File: src/rtl/pdp11_psw_pkg.sv
// Shared PSW definitions: field bit positions, processor mode encodings
// and the trace-trap state type used by psw_state and psw_trace_fsm.
package pdp11_psw_pkg;

    // Field positions inside the 16-bit PSW
    localparam int CUR_MODE_HI  = 15;
    localparam int CUR_MODE_LO  = 14;
    localparam int PREV_MODE_HI = 13;
    localparam int PREV_MODE_LO = 12;
    localparam int PRI_HI       = 7;
    localparam int PRI_LO       = 5;
    localparam int TBIT         = 4;
    localparam int NBIT         = 3;
    localparam int ZBIT         = 2;
    localparam int VBIT         = 1;
    localparam int CBIT         = 0;

    // Processor mode encodings held in the mode fields
    localparam logic [1:0] KERNEL = 2'b00;
    localparam logic [1:0] SUPER  = 2'b01;
    localparam logic [1:0] USER   = 2'b11;

    // Trace-trap sequencing states
    typedef enum logic [1:0] {
        IDLE,
        ARMED,
        PEND
    } trace_state_e;

endpackage

File: src/rtl/psw_trace_fsm.sv
// T-bit trace-trap state machine. Arms at instruction start when T is set
// (unless an RTT has asked to skip one instruction), goes pending at
// instruction end and holds trace_req until the trap sequencer accepts it.
module psw_trace_fsm
    import pdp11_psw_pkg::*;
(
    input  logic clk,
    input  logic reset,
    input  logic i_tbit,
    input  logic i_insn_start,
    input  logic i_insn_done,
    input  logic i_trace_ack,
    input  logic i_trap_load,
    input  logic i_rtt_load,
    output logic o_trace_req
);

    trace_state_e r_state;
    trace_state_e w_next;
    logic         r_rtt_inhibit;
    logic         r_trace_req;

    // State register; reset returns to IDLE from any state
    always_ff @(posedge clk) begin
        if (!reset) begin
            r_state <= IDLE;
        end else begin
            r_state <= w_next;
        end
    end

    // Next-state logic; an instruction start while pending is ignored
    always_comb begin
        w_next = r_state;
        case (r_state)
            IDLE: begin
                if (i_insn_start && i_tbit && !r_rtt_inhibit) begin
                    w_next = ARMED;
                end
            end
            ARMED: begin
                if (i_trap_load) begin
                    w_next = IDLE;
                end else if (i_insn_done) begin
                    w_next = PEND;
                end
            end
            PEND: begin
                if (i_trace_ack) begin
                    w_next = IDLE;
                end
            end
            default: begin
                w_next = IDLE;
            end
        endcase
    end

    // RTT inhibit: a set wins over a clear so it covers the following start
    always_ff @(posedge clk) begin
        if (!reset) begin
            r_rtt_inhibit <= 1'b0;
        end else if (i_rtt_load) begin
            r_rtt_inhibit <= 1'b1;
        end else if (i_insn_start) begin
            r_rtt_inhibit <= 1'b0;
        end
    end

    // Registered trace request, high whenever the machine sits in PEND
    always_ff @(posedge clk) begin
        if (!reset) begin
            r_trace_req <= 1'b0;
        end else begin
            r_trace_req <= (w_next == PEND);
        end
    end

    assign o_trace_req = r_trace_req;

endmodule

File: src/rtl/psw_state.sv
// Architectural Processor Status Word holder and sole writer of the PSW.
// Selects one update source per cycle (trap > RTI/RTT > IO write > SPL > CC)
// and hosts the trace-trap state machine.
// Optional build macro MODE_PROTECT_EN: in non-kernel mode, RTI cannot
// lower the mode or change priority, and IO-page writes are ignored.
module psw_state
    import pdp11_psw_pkg::*;
#(
    parameter logic [15:0] RESET_PSW = 16'o000000,
    parameter logic [15:0] RSVD_MASK = 16'o003400
)
(
    input  logic        clk,
    input  logic        reset,
    input  logic        io_wr,
    input  logic        io_addr0,
    input  logic        io_byte_op,
    input  logic [15:0] io_data,
    input  logic        cc_load,
    input  logic [3:0]  cc_mask,
    input  logic [3:0]  cc_in,
    input  logic        rti_load,
    input  logic        rtt,
    input  logic [15:0] rti_data,
    input  logic        trap_load,
    input  logic [15:0] trap_data,
    input  logic        spl_load,
    input  logic [2:0]  spl_level,
    input  logic        insn_start,
    input  logic        insn_done,
    input  logic        trace_ack,
    output logic [15:0] psw,
    output logic        trace_req
);

    localparam logic [15:0] KEEP_MASK = ~RSVD_MASK;

    logic [15:0] r_psw;
    logic [15:0] w_psw_next;
    logic [15:0] w_trap_psw;
    logic [15:0] w_rti_psw;
    logic [15:0] w_io_psw;
    logic [15:0] w_spl_psw;
    logic [15:0] w_cc_psw;
    logic        w_kernel;
    logic        w_rtt_load;

    assign w_kernel = (r_psw[CUR_MODE_HI:CUR_MODE_LO] == KERNEL);

    // Candidate PSW values, one per update source
    always_comb begin
        w_trap_psw = trap_data;
        w_trap_psw[PREV_MODE_HI:PREV_MODE_LO] = r_psw[CUR_MODE_HI:CUR_MODE_LO];
        w_trap_psw = w_trap_psw & KEEP_MASK;

        w_rti_psw = rti_data & KEEP_MASK;
`ifdef MODE_PROTECT_EN
        if (!w_kernel) begin
            w_rti_psw = r_psw & KEEP_MASK;
            w_rti_psw[15:12] = r_psw[15:12] | rti_data[15:12];
            w_rti_psw[4:0] = rti_data[4:0];
        end
`endif

        if (!io_byte_op) begin
            w_io_psw = io_data;
            w_io_psw[TBIT] = r_psw[TBIT];
        end else if (!io_addr0) begin
            w_io_psw = {r_psw[15:8], io_data[7:0]};
            w_io_psw[TBIT] = r_psw[TBIT];
        end else begin
            w_io_psw = {io_data[15:8], r_psw[7:0]};
        end
        w_io_psw = w_io_psw & KEEP_MASK;

        w_spl_psw = r_psw;
        w_spl_psw[PRI_HI:PRI_LO] = spl_level;

        w_cc_psw = r_psw;
        w_cc_psw[NBIT:CBIT] = (r_psw[NBIT:CBIT] & ~cc_mask) | (cc_in & cc_mask);
    end

    // Priority select; the winning source may still decline to change the PSW
    always_comb begin
        w_psw_next = r_psw;
        if (trap_load) begin
            w_psw_next = w_trap_psw;
        end else if (rti_load) begin
            w_psw_next = w_rti_psw;
        end else if (io_wr) begin
`ifdef MODE_PROTECT_EN
            if (w_kernel) begin
                w_psw_next = w_io_psw;
            end
`else
            w_psw_next = w_io_psw;
`endif
        end else if (spl_load) begin
            if (w_kernel) begin
                w_psw_next = w_spl_psw;
            end
        end else if (cc_load) begin
            w_psw_next = w_cc_psw;
        end
    end

    // PSW register
    always_ff @(posedge clk) begin
        if (!reset) begin
            r_psw <= RESET_PSW & KEEP_MASK;
        end else begin
            r_psw <= w_psw_next;
        end
    end

    // An RTT only counts when its load actually wins the cycle
    assign w_rtt_load = rti_load && rtt && !trap_load;

    psw_trace_fsm u_trace (
        .clk          (clk),
        .reset        (reset),
        .i_tbit       (r_psw[TBIT]),
        .i_insn_start (insn_start),
        .i_insn_done  (insn_done),
        .i_trace_ack  (trace_ack),
        .i_trap_load  (trap_load),
        .i_rtt_load   (w_rtt_load),
        .o_trace_req  (trace_req)
    );

    assign psw = r_psw;

endmodule
File: config.mk
export PLATFORM = ihp-sg13g2
export DESIGN_NAME = psw_state
export DESIGN_NICKNAME = d
export VERILOG_FILES = /design/src/rtl/pdp11_psw_pkg.sv /design/src/rtl/psw_trace_fsm.sv /design/src/rtl/psw_state.sv
export SDC_FILE = /design/constraint.sdc
export NUM_CORES = 1
export LEC_CHECK = 0
export ABC_CLOCK_PERIOD_IN_PS = 1100
export BUFFER_PORTS_ARGS = -buffer_cell sg13g2_buf_2
export CORE_UTILIZATION = 42
export CTS_CLUSTER_DIAMETER = 120
export DETAILED_ROUTE_END_ITERATION = 7
export PLACE_DENSITY_LB_ADDON = 0.25
export SLEW_MARGIN = 0
export SYNTH_ARGS = -nofsm -noshare
export SYNTH_HDL_FRONTEND = slang
export SYNTH_SLANG_ARGS = --single-unit
File: constraint.sdc
create_clock -name clk -period 1.1 [get_ports clk]
set_input_delay 0.22 -clock clk [delete_from_list [all_inputs] [get_ports clk]]
set_output_delay 0.22 -clock clk [all_outputs]
set_load 0.1 [all_outputs]
File: ihp-sg13g2_excerpts/config.mk
# Excerpt of ihp-sg13g2/config.mk
# The design's config.mk overrides what is set with ?=.
export DONT_USE_CELLS += \
sg13g2_lgcp_1 \
sg13g2_sighold \
sg13g2_slgcp_1 \
sg13g2_dfrbp_2
export IO_PLACER_V ?= Metal2
export IO_PLACER_H ?= Metal3
export MIN_ROUTING_LAYER    ?= Metal2
export MAX_ROUTING_LAYER    ?= Metal5
File: ihp-sg13g2_excerpts/tech.lef
# Excerpt of ihp-sg13g2/lef/sg13g2_tech.lef
LAYER Metal2
  TYPE ROUTING ;
  DIRECTION VERTICAL ;
  PITCH 0.48 ;
  WIDTH 0.20 ;
END Metal2
LAYER Metal3
  TYPE ROUTING ;
  DIRECTION HORIZONTAL ;
  PITCH 0.42 ;
  WIDTH 0.20 ;
END Metal3
LAYER Metal4
  TYPE ROUTING ;
  DIRECTION VERTICAL ;
  PITCH 0.48 ;
  WIDTH 0.20 ;
END Metal4
LAYER Metal5
  TYPE ROUTING ;
  DIRECTION HORIZONTAL ;
  PITCH 0.42 ;
  WIDTH 0.20 ;
END Metal5
# Excerpt of ihp-sg13g2/lef/sg13g2_stdcell.lef
SITE CoreSite
  CLASS CORE ;
  SIZE 0.48 BY 3.78 ;
END CoreSite
File: ihp-sg13g2_excerpts/setRC.tcl
# Excerpt of ihp-sg13g2/setRC.tcl
# kohm/um and pF/um, for estimates until the routed wires are extracted.
set_layer_rc -layer Metal2 -resistance 2.53519E-03 -capacitance 1.69121E-04
set_layer_rc -layer Metal3 -resistance 1.54329E-03 -capacitance 1.82832E-04
set_layer_rc -layer Metal4 -resistance 6.31424E-04 -capacitance 1.66454E-04
set_layer_rc -layer Metal5 -resistance 6.84051E-04 -capacitance 8.57431E-05
set_wire_rc -signal -resistance 2.07259E-03 -capacitance 1.73072E-04
set_wire_rc -clock -resistance 2.48603E-03 -capacitance 1.44812E-04
File: ihp-sg13g2_excerpts/cells.lib
/* Excerpt of the cell library that the flow read, with its values unchanged. It holds, for a
   selection of cell families, the type with the most total area after synthesis. It also covers
   part of the worst setup path after synthesis. Some of that path's arcs have their delay table, in
   full. Of an arc's conditions, only those that set its delay on the path are kept. Further tables
   are examples, with their first few index points only. Other cells, attributes and tables are
   omitted. */
/* ihp-sg13g2/lib/sg13g2_stdcell_typ_1p20V_25C.lib */
library (sg13g2_stdcell_typ_1p20V_25C) {
  delay_model : table_lookup;
  capacitive_load_unit (1,pf);
  leakage_power_unit : "1pW";
  time_unit : "1ns";
  voltage_unit : "1V";
  nom_temperature : 25;
  nom_voltage : 1.2;
  operating_conditions (sg13g2_stdcell_typ_1p20V_25C) {
    process : 1;
    temperature : 25;
    voltage : 1.2;
  }
  power_lut_template (POWER_7x7ds1) {
    variable_1 : input_transition_time;
    variable_2 : total_output_net_capacitance;
  }
  lu_table_template (TIMING_DELAY_7x7ds1) {
    variable_1 : input_net_transition;
    variable_2 : total_output_net_capacitance;
  }
  power_lut_template (passive_POWER_7x1ds1) {
    variable_1 : input_transition_time;
  }
  cell (sg13g2_a221oi_1) {
    area : 14.5152;
    cell_leakage_power : 157.856;
    pin (Y) {
      direction : "output";
      function : "!((A1*A2)+(B1*B2)+C1)";
      timing () {
        related_pin : "B2";
        timing_sense : negative_unate;
        timing_type : combinational;
        when : "(A1 * !A2 * B1 * !C1)";
        cell_rise (TIMING_DELAY_7x7ds1) {
          index_1 ("0.0186, 0.0966, 0.174, 0.3294, 0.6408, 1.263, 2.5074");
          index_2 ("0.001, 0.0234, 0.039, 0.0648, 0.108, 0.18, 0.3");
          values ( \
            "0.107336, 0.3069, 0.444153, 0.670791, 1.05023, 1.68157, 2.73412", \
            "0.136267, 0.33759, 0.475176, 0.70241, 1.08132, 1.71433, 2.76564", \
            "0.157489, 0.364341, 0.502094, 0.729024, 1.10886, 1.74051, 2.79396", \
            "0.190059, 0.415989, 0.55627, 0.784059, 1.16386, 1.79589, 2.8489", \
            "0.23475, 0.5061, 0.657984, 0.894278, 1.27707, 1.90975, 2.9628", \
            "0.292029, 0.639331, 0.81966, 1.08393, 1.48967, 2.13348, 3.18669", \
            "0.375875, 0.83052, 1.06028, 1.38107, 1.84952, 2.54799, 3.6347" \
          );
        }
      }
      internal_power () {
        related_pin : "C1";
        rise_power (POWER_7x7ds1) {
          index_1 ("0.0186, 0.0966, 0.174");
          index_2 ("0.001, 0.0234, 0.039");
          values ( \
            "0.00379407, 0.00411218, 0.00411324", \
            "0.0036482, 0.00386888, 0.00390409", \
            "0.00378523, 0.00387392, 0.00384351" \
          );
        }
      }
    }
    pin (A1) {
      direction : "input";
      capacitance : 0.00296655;
    }
    pin (A2) {
      direction : "input";
      capacitance : 0.00300247;
    }
    pin (B1) {
      direction : "input";
      capacitance : 0.00292453;
    }
    pin (B2) {
      direction : "input";
      capacitance : 0.00302059;
    }
    pin (C1) {
      direction : "input";
      capacitance : 0.0028559;
    }
  }
  cell (sg13g2_dfrbpq_1) {
    area : 48.9888;
    cell_leakage_power : 510.516;
    pin (Q) {
      direction : "output";
      function : "IQ";
      timing () {
        related_pin : "CLK";
        timing_sense : non_unate;
        timing_type : rising_edge;
        cell_rise (TIMING_DELAY_7x7ds1) {
          index_1 ("0.0186, 0.0966, 0.174, 0.3294, 0.6408, 1.263, 2.5074");
          index_2 ("0.001, 0.0234, 0.039, 0.0648, 0.108, 0.18, 0.3");
          values ( \
            "0.156312, 0.221556, 0.264872, 0.336742, 0.456284, 0.655461, 0.98727", \
            "0.193883, 0.259702, 0.303134, 0.374646, 0.494267, 0.693571, 1.02603", \
            "0.219552, 0.28525, 0.328671, 0.400172, 0.519756, 0.718981, 1.05283", \
            "0.258003, 0.323679, 0.367198, 0.438686, 0.558207, 0.75734, 1.0894", \
            "0.313349, 0.378983, 0.422406, 0.494019, 0.613563, 0.812697, 1.14462", \
            "0.389671, 0.455303, 0.498808, 0.570266, 0.689911, 0.889149, 1.22102", \
            "0.492522, 0.55849, 0.601935, 0.673454, 0.793027, 0.992345, 1.32417" \
          );
        }
      }
    }
    pin (CLK) {
      direction : "input";
      capacitance : 0.00276968;
      internal_power () {
        rise_power (passive_POWER_7x1ds1) {
          index_1 ("0.0186, 0.0966, 0.174");
          values ( \
            "0.0110468, 0.0106605, 0.0106869" \
          );
        }
      }
    }
    pin (D) {
      direction : "input";
      capacitance : 0.00141962;
    }
    pin (RESET_B) {
      direction : "input";
      capacitance : 0.00508666;
    }
    ff (IQ,IQN) {
      clear : "RESET_B'";
      clocked_on : "CLK";
      next_state : "D";
    }
  }
  cell (sg13g2_inv_1) {
    area : 5.4432;
    cell_leakage_power : 63.0032;
    pin (Y) {
      direction : "output";
      function : "!(A)";
    }
    pin (A) {
      direction : "input";
      capacitance : 0.00286745;
    }
  }
  cell (sg13g2_mux2_1) {
    area : 18.144;
    cell_leakage_power : 246.339;
    pin (X) {
      direction : "output";
      function : "(!S*A0)+(S*A1)";
    }
    pin (A0) {
      direction : "input";
      capacitance : 0.00278055;
    }
    pin (A1) {
      direction : "input";
      capacitance : 0.00288461;
    }
    pin (S) {
      direction : "input";
      capacitance : 0.00505031;
    }
  }
  cell (sg13g2_nor2_1) {
    area : 7.2576;
    pin (Y) {
      direction : "output";
      function : "!(A+B)";
      timing () {
        related_pin : "A";
        timing_sense : negative_unate;
        timing_type : combinational;
        cell_fall (TIMING_DELAY_7x7ds1) {
          index_1 ("0.0186, 0.0966, 0.174, 0.3294, 0.6408, 1.263, 2.5074");
          index_2 ("0.001, 0.0234, 0.039, 0.0648, 0.108, 0.18, 0.3");
          values ( \
            "0.025147, 0.0766595, 0.111257, 0.168277, 0.263659, 0.422567, 0.687349", \
            "0.0514367, 0.123247, 0.160424, 0.218452, 0.313842, 0.472716, 0.7375", \
            "0.0665129, 0.158645, 0.202051, 0.265063, 0.362905, 0.521918, 0.786488", \
            "0.0866908, 0.21205, 0.267323, 0.343777, 0.45335, 0.618683, 0.883989", \
            "0.113926, 0.290583, 0.365769, 0.466, 0.602317, 0.793894, 1.07699", \
            "0.148626, 0.400171, 0.507214, 0.64446, 0.829718, 1.07396, 1.41199", \
            "0.191444, 0.541828, 0.697173, 0.897456, 1.15292, 1.49153, 1.93182" \
          );
        }
      }
    }
    pin (A) {
      direction : "input";
      capacitance : 0.00304068;
    }
    pin (B) {
      direction : "input";
      capacitance : 0.00291906;
    }
  }
  cell (sg13g2_o21ai_1) {
    area : 9.072;
    cell_leakage_power : 126.64;
    pin (Y) {
      direction : "output";
      function : "!((A1+A2)*B1)";
    }
    pin (A1) {
      direction : "input";
      capacitance : 0.00337155;
    }
    pin (A2) {
      direction : "input";
      capacitance : 0.0033406;
    }
    pin (B1) {
      direction : "input";
      capacitance : 0.00320963;
    }
  }
}
# Word-level counts from Yosys, hierarchy flattened
# Cells that the tools add are included.
# word_totals
word_cells	49
ff_bits	17
in_bits	72
# op_classes
reduce_logical	17
eq_ne	6
n_mux	15
n_bitwise	4
# ops
operator	count
$mux W16	6
$reduce_bool A4 Y1	3
$and A4 B4 Y4	2
$mux W2	4
$mux W8	1
$pmux W2 S3	1
$reduce_and A3 Y1	2
$ne A5 B3 Y1 const B	1
$eq A2 B2 Y1 const B	2
$logic_and A1 B1 Y1	4
$logic_not A2 Y1	2
$mux W4	1
$ne A4 B2 Y1 const B	1
$ne A4 B4 Y1 const B	1
$not A4 Y4	1
$or A4 B4 Y4	1
$reduce_bool A2 Y1	2
$reduce_bool A3 Y1	1
$eq A2 B1 Y1 const B	1
$logic_not A1 Y1	2
$mux W1	2
$reduce_and A2 Y1	1

# Depth between registers and ports, before layout
# depth
depth_word	8
mapped_depth	6
depth_no_buf	4

# Hierarchy
# Synthesis repeated with hierarchy kept, for this count alone.
# unflattened
cells_unflattened	146
hier_area_um2	2035.5
# modules_own_cells
mod	cells_per_inst	seq_area_each_um2	instances	area_per_inst_um2
psw_state	128	636.9	1	1759.8
psw_trace_fsm	18	147.0	1	275.8

# Least setup slack after synthesis
# OpenSTA, ideal clock, no wires.
# synth_path
path_kind	register to register
from	reg r_psw[15], in the netlist psw[15]
to	reg r_psw[5], in the netlist psw[5]
path_stages_with_launch	5
n_path_buf	0
synth_period_minus_slack_ns	1.149
arrival_time_ns	1.026
slack_ns	-0.049
t_required_ns	0.977
setup_time_ns	0.123
path_cell_list	dfrbpq_1 -> nor2_1 -> a221oi_1 -> nor2b_1 -> nor3_1
# synth_between
elab_chain_len	3
# synth_lines
item	line_no	rtl
start: declaration	psw_state.sv:38	logic [15:0] r_psw;
start signal: assignment	psw_state.sv:110	r_psw <= RESET_PSW & KEEP_MASK;
start signal: assignment	psw_state.sv:112	r_psw <= w_psw_next;
$logic_not A2 Y1	psw_state.sv:48	assign w_kernel = (r_psw[CUR_MODE_HI:CUR_MODE_LO] == KERNEL);
$reduce_bool A4 Y1 (no line)	n/a	
$reduce_and A3 Y1 (no line)	n/a	
# Every way passes these cells.
# A chain may end at the register's enable or synchronous reset.

# Worst setup path in the final report
# layout_path
from	reg r_psw[2], in the netlist psw[2]
to	out psw[2]
# layout_rtl
item	line_no	rtl
end: declaration	psw_state.sv:32	output logic [15:0] psw,
# No word-level cell between the ends.

# Use of the excerpt's cells after synthesis
# synth_cell_usage
cell_type	count	total_area_um2
dfrbpq_1	16	783.8
a221oi_1	18	261.3
o21ai_1	11	99.8
inv_1	15	81.6
mux2_1	4	72.6
nor2_1	6	43.5
types not in the excerpt (20)	62	603.9
total	132	1946.5

# Cell delays on the worst setup path before layout
# OpenSTA, ideal clock, no wires.
# synth_path_start
path_kind	register to register
launch_clock_arrival_ns	0.0000
# synth_path_arcs
cell_type	pins	edge_in_out	input_transition_ns	load_cap_pF	arc_delay_ns
dfrbpq_1	CLK -> Q	rise -> rise	0.0000	0.1090	0.4500
nor2_1	A -> Y	rise -> fall	0.4463	0.0030	0.1096
a221oi_1	B2 -> Y	fall -> rise	0.0831	0.0157	0.2631
nor2b_1	B_N -> Y	rise -> rise	0.2630	0.0030	0.1562
nor3_1	C -> Y	rise -> fall	0.0905	0.0014	0.0469
# synth_capture
arrival_time_ns	1.0258
t_required_ns	0.9769
slack_ns	-0.0489

==> parameters.txt <==
Parameter                              Value

Setup path
  Maximum fanout along the worst path ... 3
  Delay of the slowest critical-path stage ... 0.23 ns
  Category of the most critical setup path ... register to output port
  Cell-by-cell trace of the critical path ... buf_2
  Delay-heaviest family, CP ... buffers and inverters
  Timing endpoint of the critical path ... psw[2]
  Critical path required time ... 0.88 ns
  Library cell contributing the largest single delay on the critical path ... buf_2
  Critical Path Start ... psw[2]
  Startpoint types ... register
  Worst Path Arrival ... 0.65 ns
  Worst reg-to-reg setup slack ... 0.25 ns
  Cells on worst reg2reg path ... 5
  Crit. path cell count ... 1
  Critical R2R Capture ... psw[6]
  Worst reg2reg path startpoint ... psw[15]
  Type of destination of the critical path ... output port
  Count of buffer and inverter cells on the critical path ... 1

STA
  Worst hold slack ... 0.225 ns
  Number of endpoints with negative hold slack in the final report ... 0
  Max-fanout violation count ... 0
  Unrepaired setup endpoints after global routing ... false
  Total negative setup slack ... 0 ns
  Final setup violation count ... 0
  Max transition margin ... 91.2%
  Min setup slack post-route ... 0.232 ns
  Clock period minus final worst setup slack ... 0.868 ns
  Transition time at the pin with the least slew margin ... 0.220 ns
  Post-route clock period utilization ... 78.9%
  Setup clock skew after layout ... 0.0145 ns
  Number of max-slew violations in the final report ... 0
  Max Clk Rate ... 1150 MHz

CTS
  Buffer levels on the longest clock path ... 2
  TritonCTS buffer count ... 5
  Insertion delay of the later-clocked pin in the worst-skew pair ... 0.20 ns
  Post-CTS setup-driven buffer insertion count ... 0
  Clock net sink count ... 16
  TritonCTS clock tree ... done
  Cells resized by post-CTS repair ... 0
  Post-cts hold buffer count ... 0
  Number of levels the H-tree was split into ... 2
  Clock root buffer ... buf_2
  Clock transition at the registers of the reported paths ... 0.07 ns

GRT
  Overall routing resource usage ... 7.61%
  Antenna violations before repair ... 0
  Gr ovfl total ... 0
  Wire length of the first global-routing pass ... 8640 um
  Pin count of the biggest net entering global routing ... 9
  Via count of the first global-routing pass ... 1332

Detailed routing
  Routed vias/inst ... 5.46
  First drt pass iteration count ... 5
  Final antenna-violating net count ... 0
  Residual DRC count ... 0
  Routed wire length ... 5620 um
  Initial DRC count ... 104
  Metal4 wirelength from detailed routing ... 309 um
  Routed length per placed instance ... 24.0 um
  Routed length on Metal3 ... 2350 um
  Metal2 routed wirelength after detailed routing ... 2960 um
  Vias post-DR ... 1277

Final layout
  Fillcell total ... 250
  Ratio of cells with drive above 1 in the final layout ... 35.9%
  Non-filler instance count after layout ... 234
  Final antenna diode count ... 0
  Final core utilization ... 64.3%
  Area overhead of the layout relative to synthesis ... 43.7%
  Number of nets at the end of the flow ... 305
  Commonest non-fill, non-tap cells in the layout ... buf_2 (80), a221oi_1 (18), buf_1 (17)
  Most common cell after layout, fill and taps aside ... buf_2
  Post-route design area ... 2800 um2

Placement
  Post-place instance area ... 2730 um2
  HPWL after detailed placement ... 4800 um
  Total of buffers placed on input and output ports ... 73
  Post-Place Setup Slack ... 0.0372 ns
  Number of cells after detailed placement ... 226
  Routability-driven placement congestion ratio ... 0.535

Die
  Horizontal die dimension ... 103 um
  Taps Inserted ... 0
  I/O pin cnt ... 89
  Number of rows created at floorplan ... 17
  Overall die area ... 10600 um2
  Starting Density ... 44.8%
  Area of the core ... 4350 um2
  Die height ... 103 um

Power and ir drop
  Clock power share ... 17.7%
  Post-layout total power ... 1.50 mW
  Proportion of total power due to net switching ... 27.8%
  Seq pwr share ... 56.4%
  Power density of the placed cells ... 536 nW/um2
  Peak ir drop on the vdd network ... 7.25 mV
  Power dissipated by switching net loads ... 0.416 mW
  Lkg Pwr ... 108 nW
  Internal power ... 1.08 mW
  Part of the total power dissipated in combinational logic ... 25.9%

Synthesis
  Cell count after synthesis ... 132
  Netlist area before placement ... 1950 um2
  Distinct cell type count after synthesis ... 26
  Portion of the post-synthesis area used by sequential elements ... 40.3%
  Average size of a mapped cell ... 14.7 um2
  Yosys warns ... 1
  Register bit total from synthesis ... 16

Hold path
  Class of the tightest hold or removal check ... input pin to register

Run
  Count of maximum capacitance violations ... 0

Run status
  Run status ... finished, final reports clean
-- metal layers --
metal | track usage [%] | vias up | share of wire, %
Metal1 | - | 669 | -
Metal2 | 20.4 | 557 | 53
Metal3 | 10.9 | 51 | 42
Metal4 | 0.505 | 0 | 5.5
Metal5 | 0 | - | 0
-- cell type report --
class | instances | area (um2) | share of cell area, %
multi-input combinational | 87 | 942 | 33.7
sequential | 16 | 787 | 28.1
timing repair buffer | 89 | 782 | 28.0
tie | 19 | 138 | 4.93
inverter | 15 | 81.6 | 2.92
clock buffer | 8 | 67.1 | 2.40
-- how the worst min path moves through the flow --
stage	start	endpoint	slack (ns)	cells after the start
global placement	psw[6]	psw[6]	0.29	2
detailed placement	psw[5]	psw[5]	0.29	2
floorplan	u_trace.r_rtt_inhibit	u_trace.r_rtt_inhibit	0.30	2
global route	rtt	u_trace.r_rtt_inhibit	0.21	3
CTS	rtt	u_trace.r_rtt_inhibit	0.21	3
finish	rtt	u_trace.r_rtt_inhibit	0.23	3
-- cells by family (layout without fill, tap and decap cells) --
family	after synthesis	in the layout	share of synthesized area [%]
AO/OA/AOI/OAI	44	44	27.0
AND/OR/NAND/NOR	39	39	17.6
buffers and inverters	27	112	10.6
flip-flops	16	16	40.3
multiplexers	4	4	3.73
other	2	19	0.746
-- synthesized netlist by cell type (all sizes together) --
cell type	count	area share, %
nor3	4	1.9
tielo	1	0.37
and3	1	0.65
nand3	4	1.9
a22oi	8	4.5
inv	15	4.2
tiehi	1	0.37
dfrbpq	16	40
a21o	4	2.6
buf	12	6.4
nor2b	6	2.8
a21oi	3	1.4
nand2	6	2.4
a221oi	18	13
mux2	4	3.7
nor2	7	2.8
nor4	1	0.56
o21ai	11	5.1
and2	1	0.47
or2	1	0.47
nand2b	8	3.7
-- power groups by stage --
| stage | combinational (mW) | sequential, mW | clock (mW) |
|---|---|---|---|
| CTS | 0.387 | 0.846 | 0.274 |
| finish | 0.388 | 0.846 | 0.265 |
| global route | 0.416 | 0.848 | 0.300 |
| global placement | 0.378 | 0.857 | 0 |
| floorplan | 0.146 | 0.973 | 0 |
| detailed placement | 0.386 | 0.858 | 0 |
-- state kept, by name (all words and copies together), names as in the netlist --
register               flops
u_trace.o_trace_req        1
u_trace.r_state            1
u_trace.r_rtt_inhibit      1
psw                       13
-- worst min-delay path: stages --
cell and delay, ns:
buf_2 0.06, a22oi_1 0.07, nor2_1 0.04
Note: power is estimated with default switching activity, not from simulation.
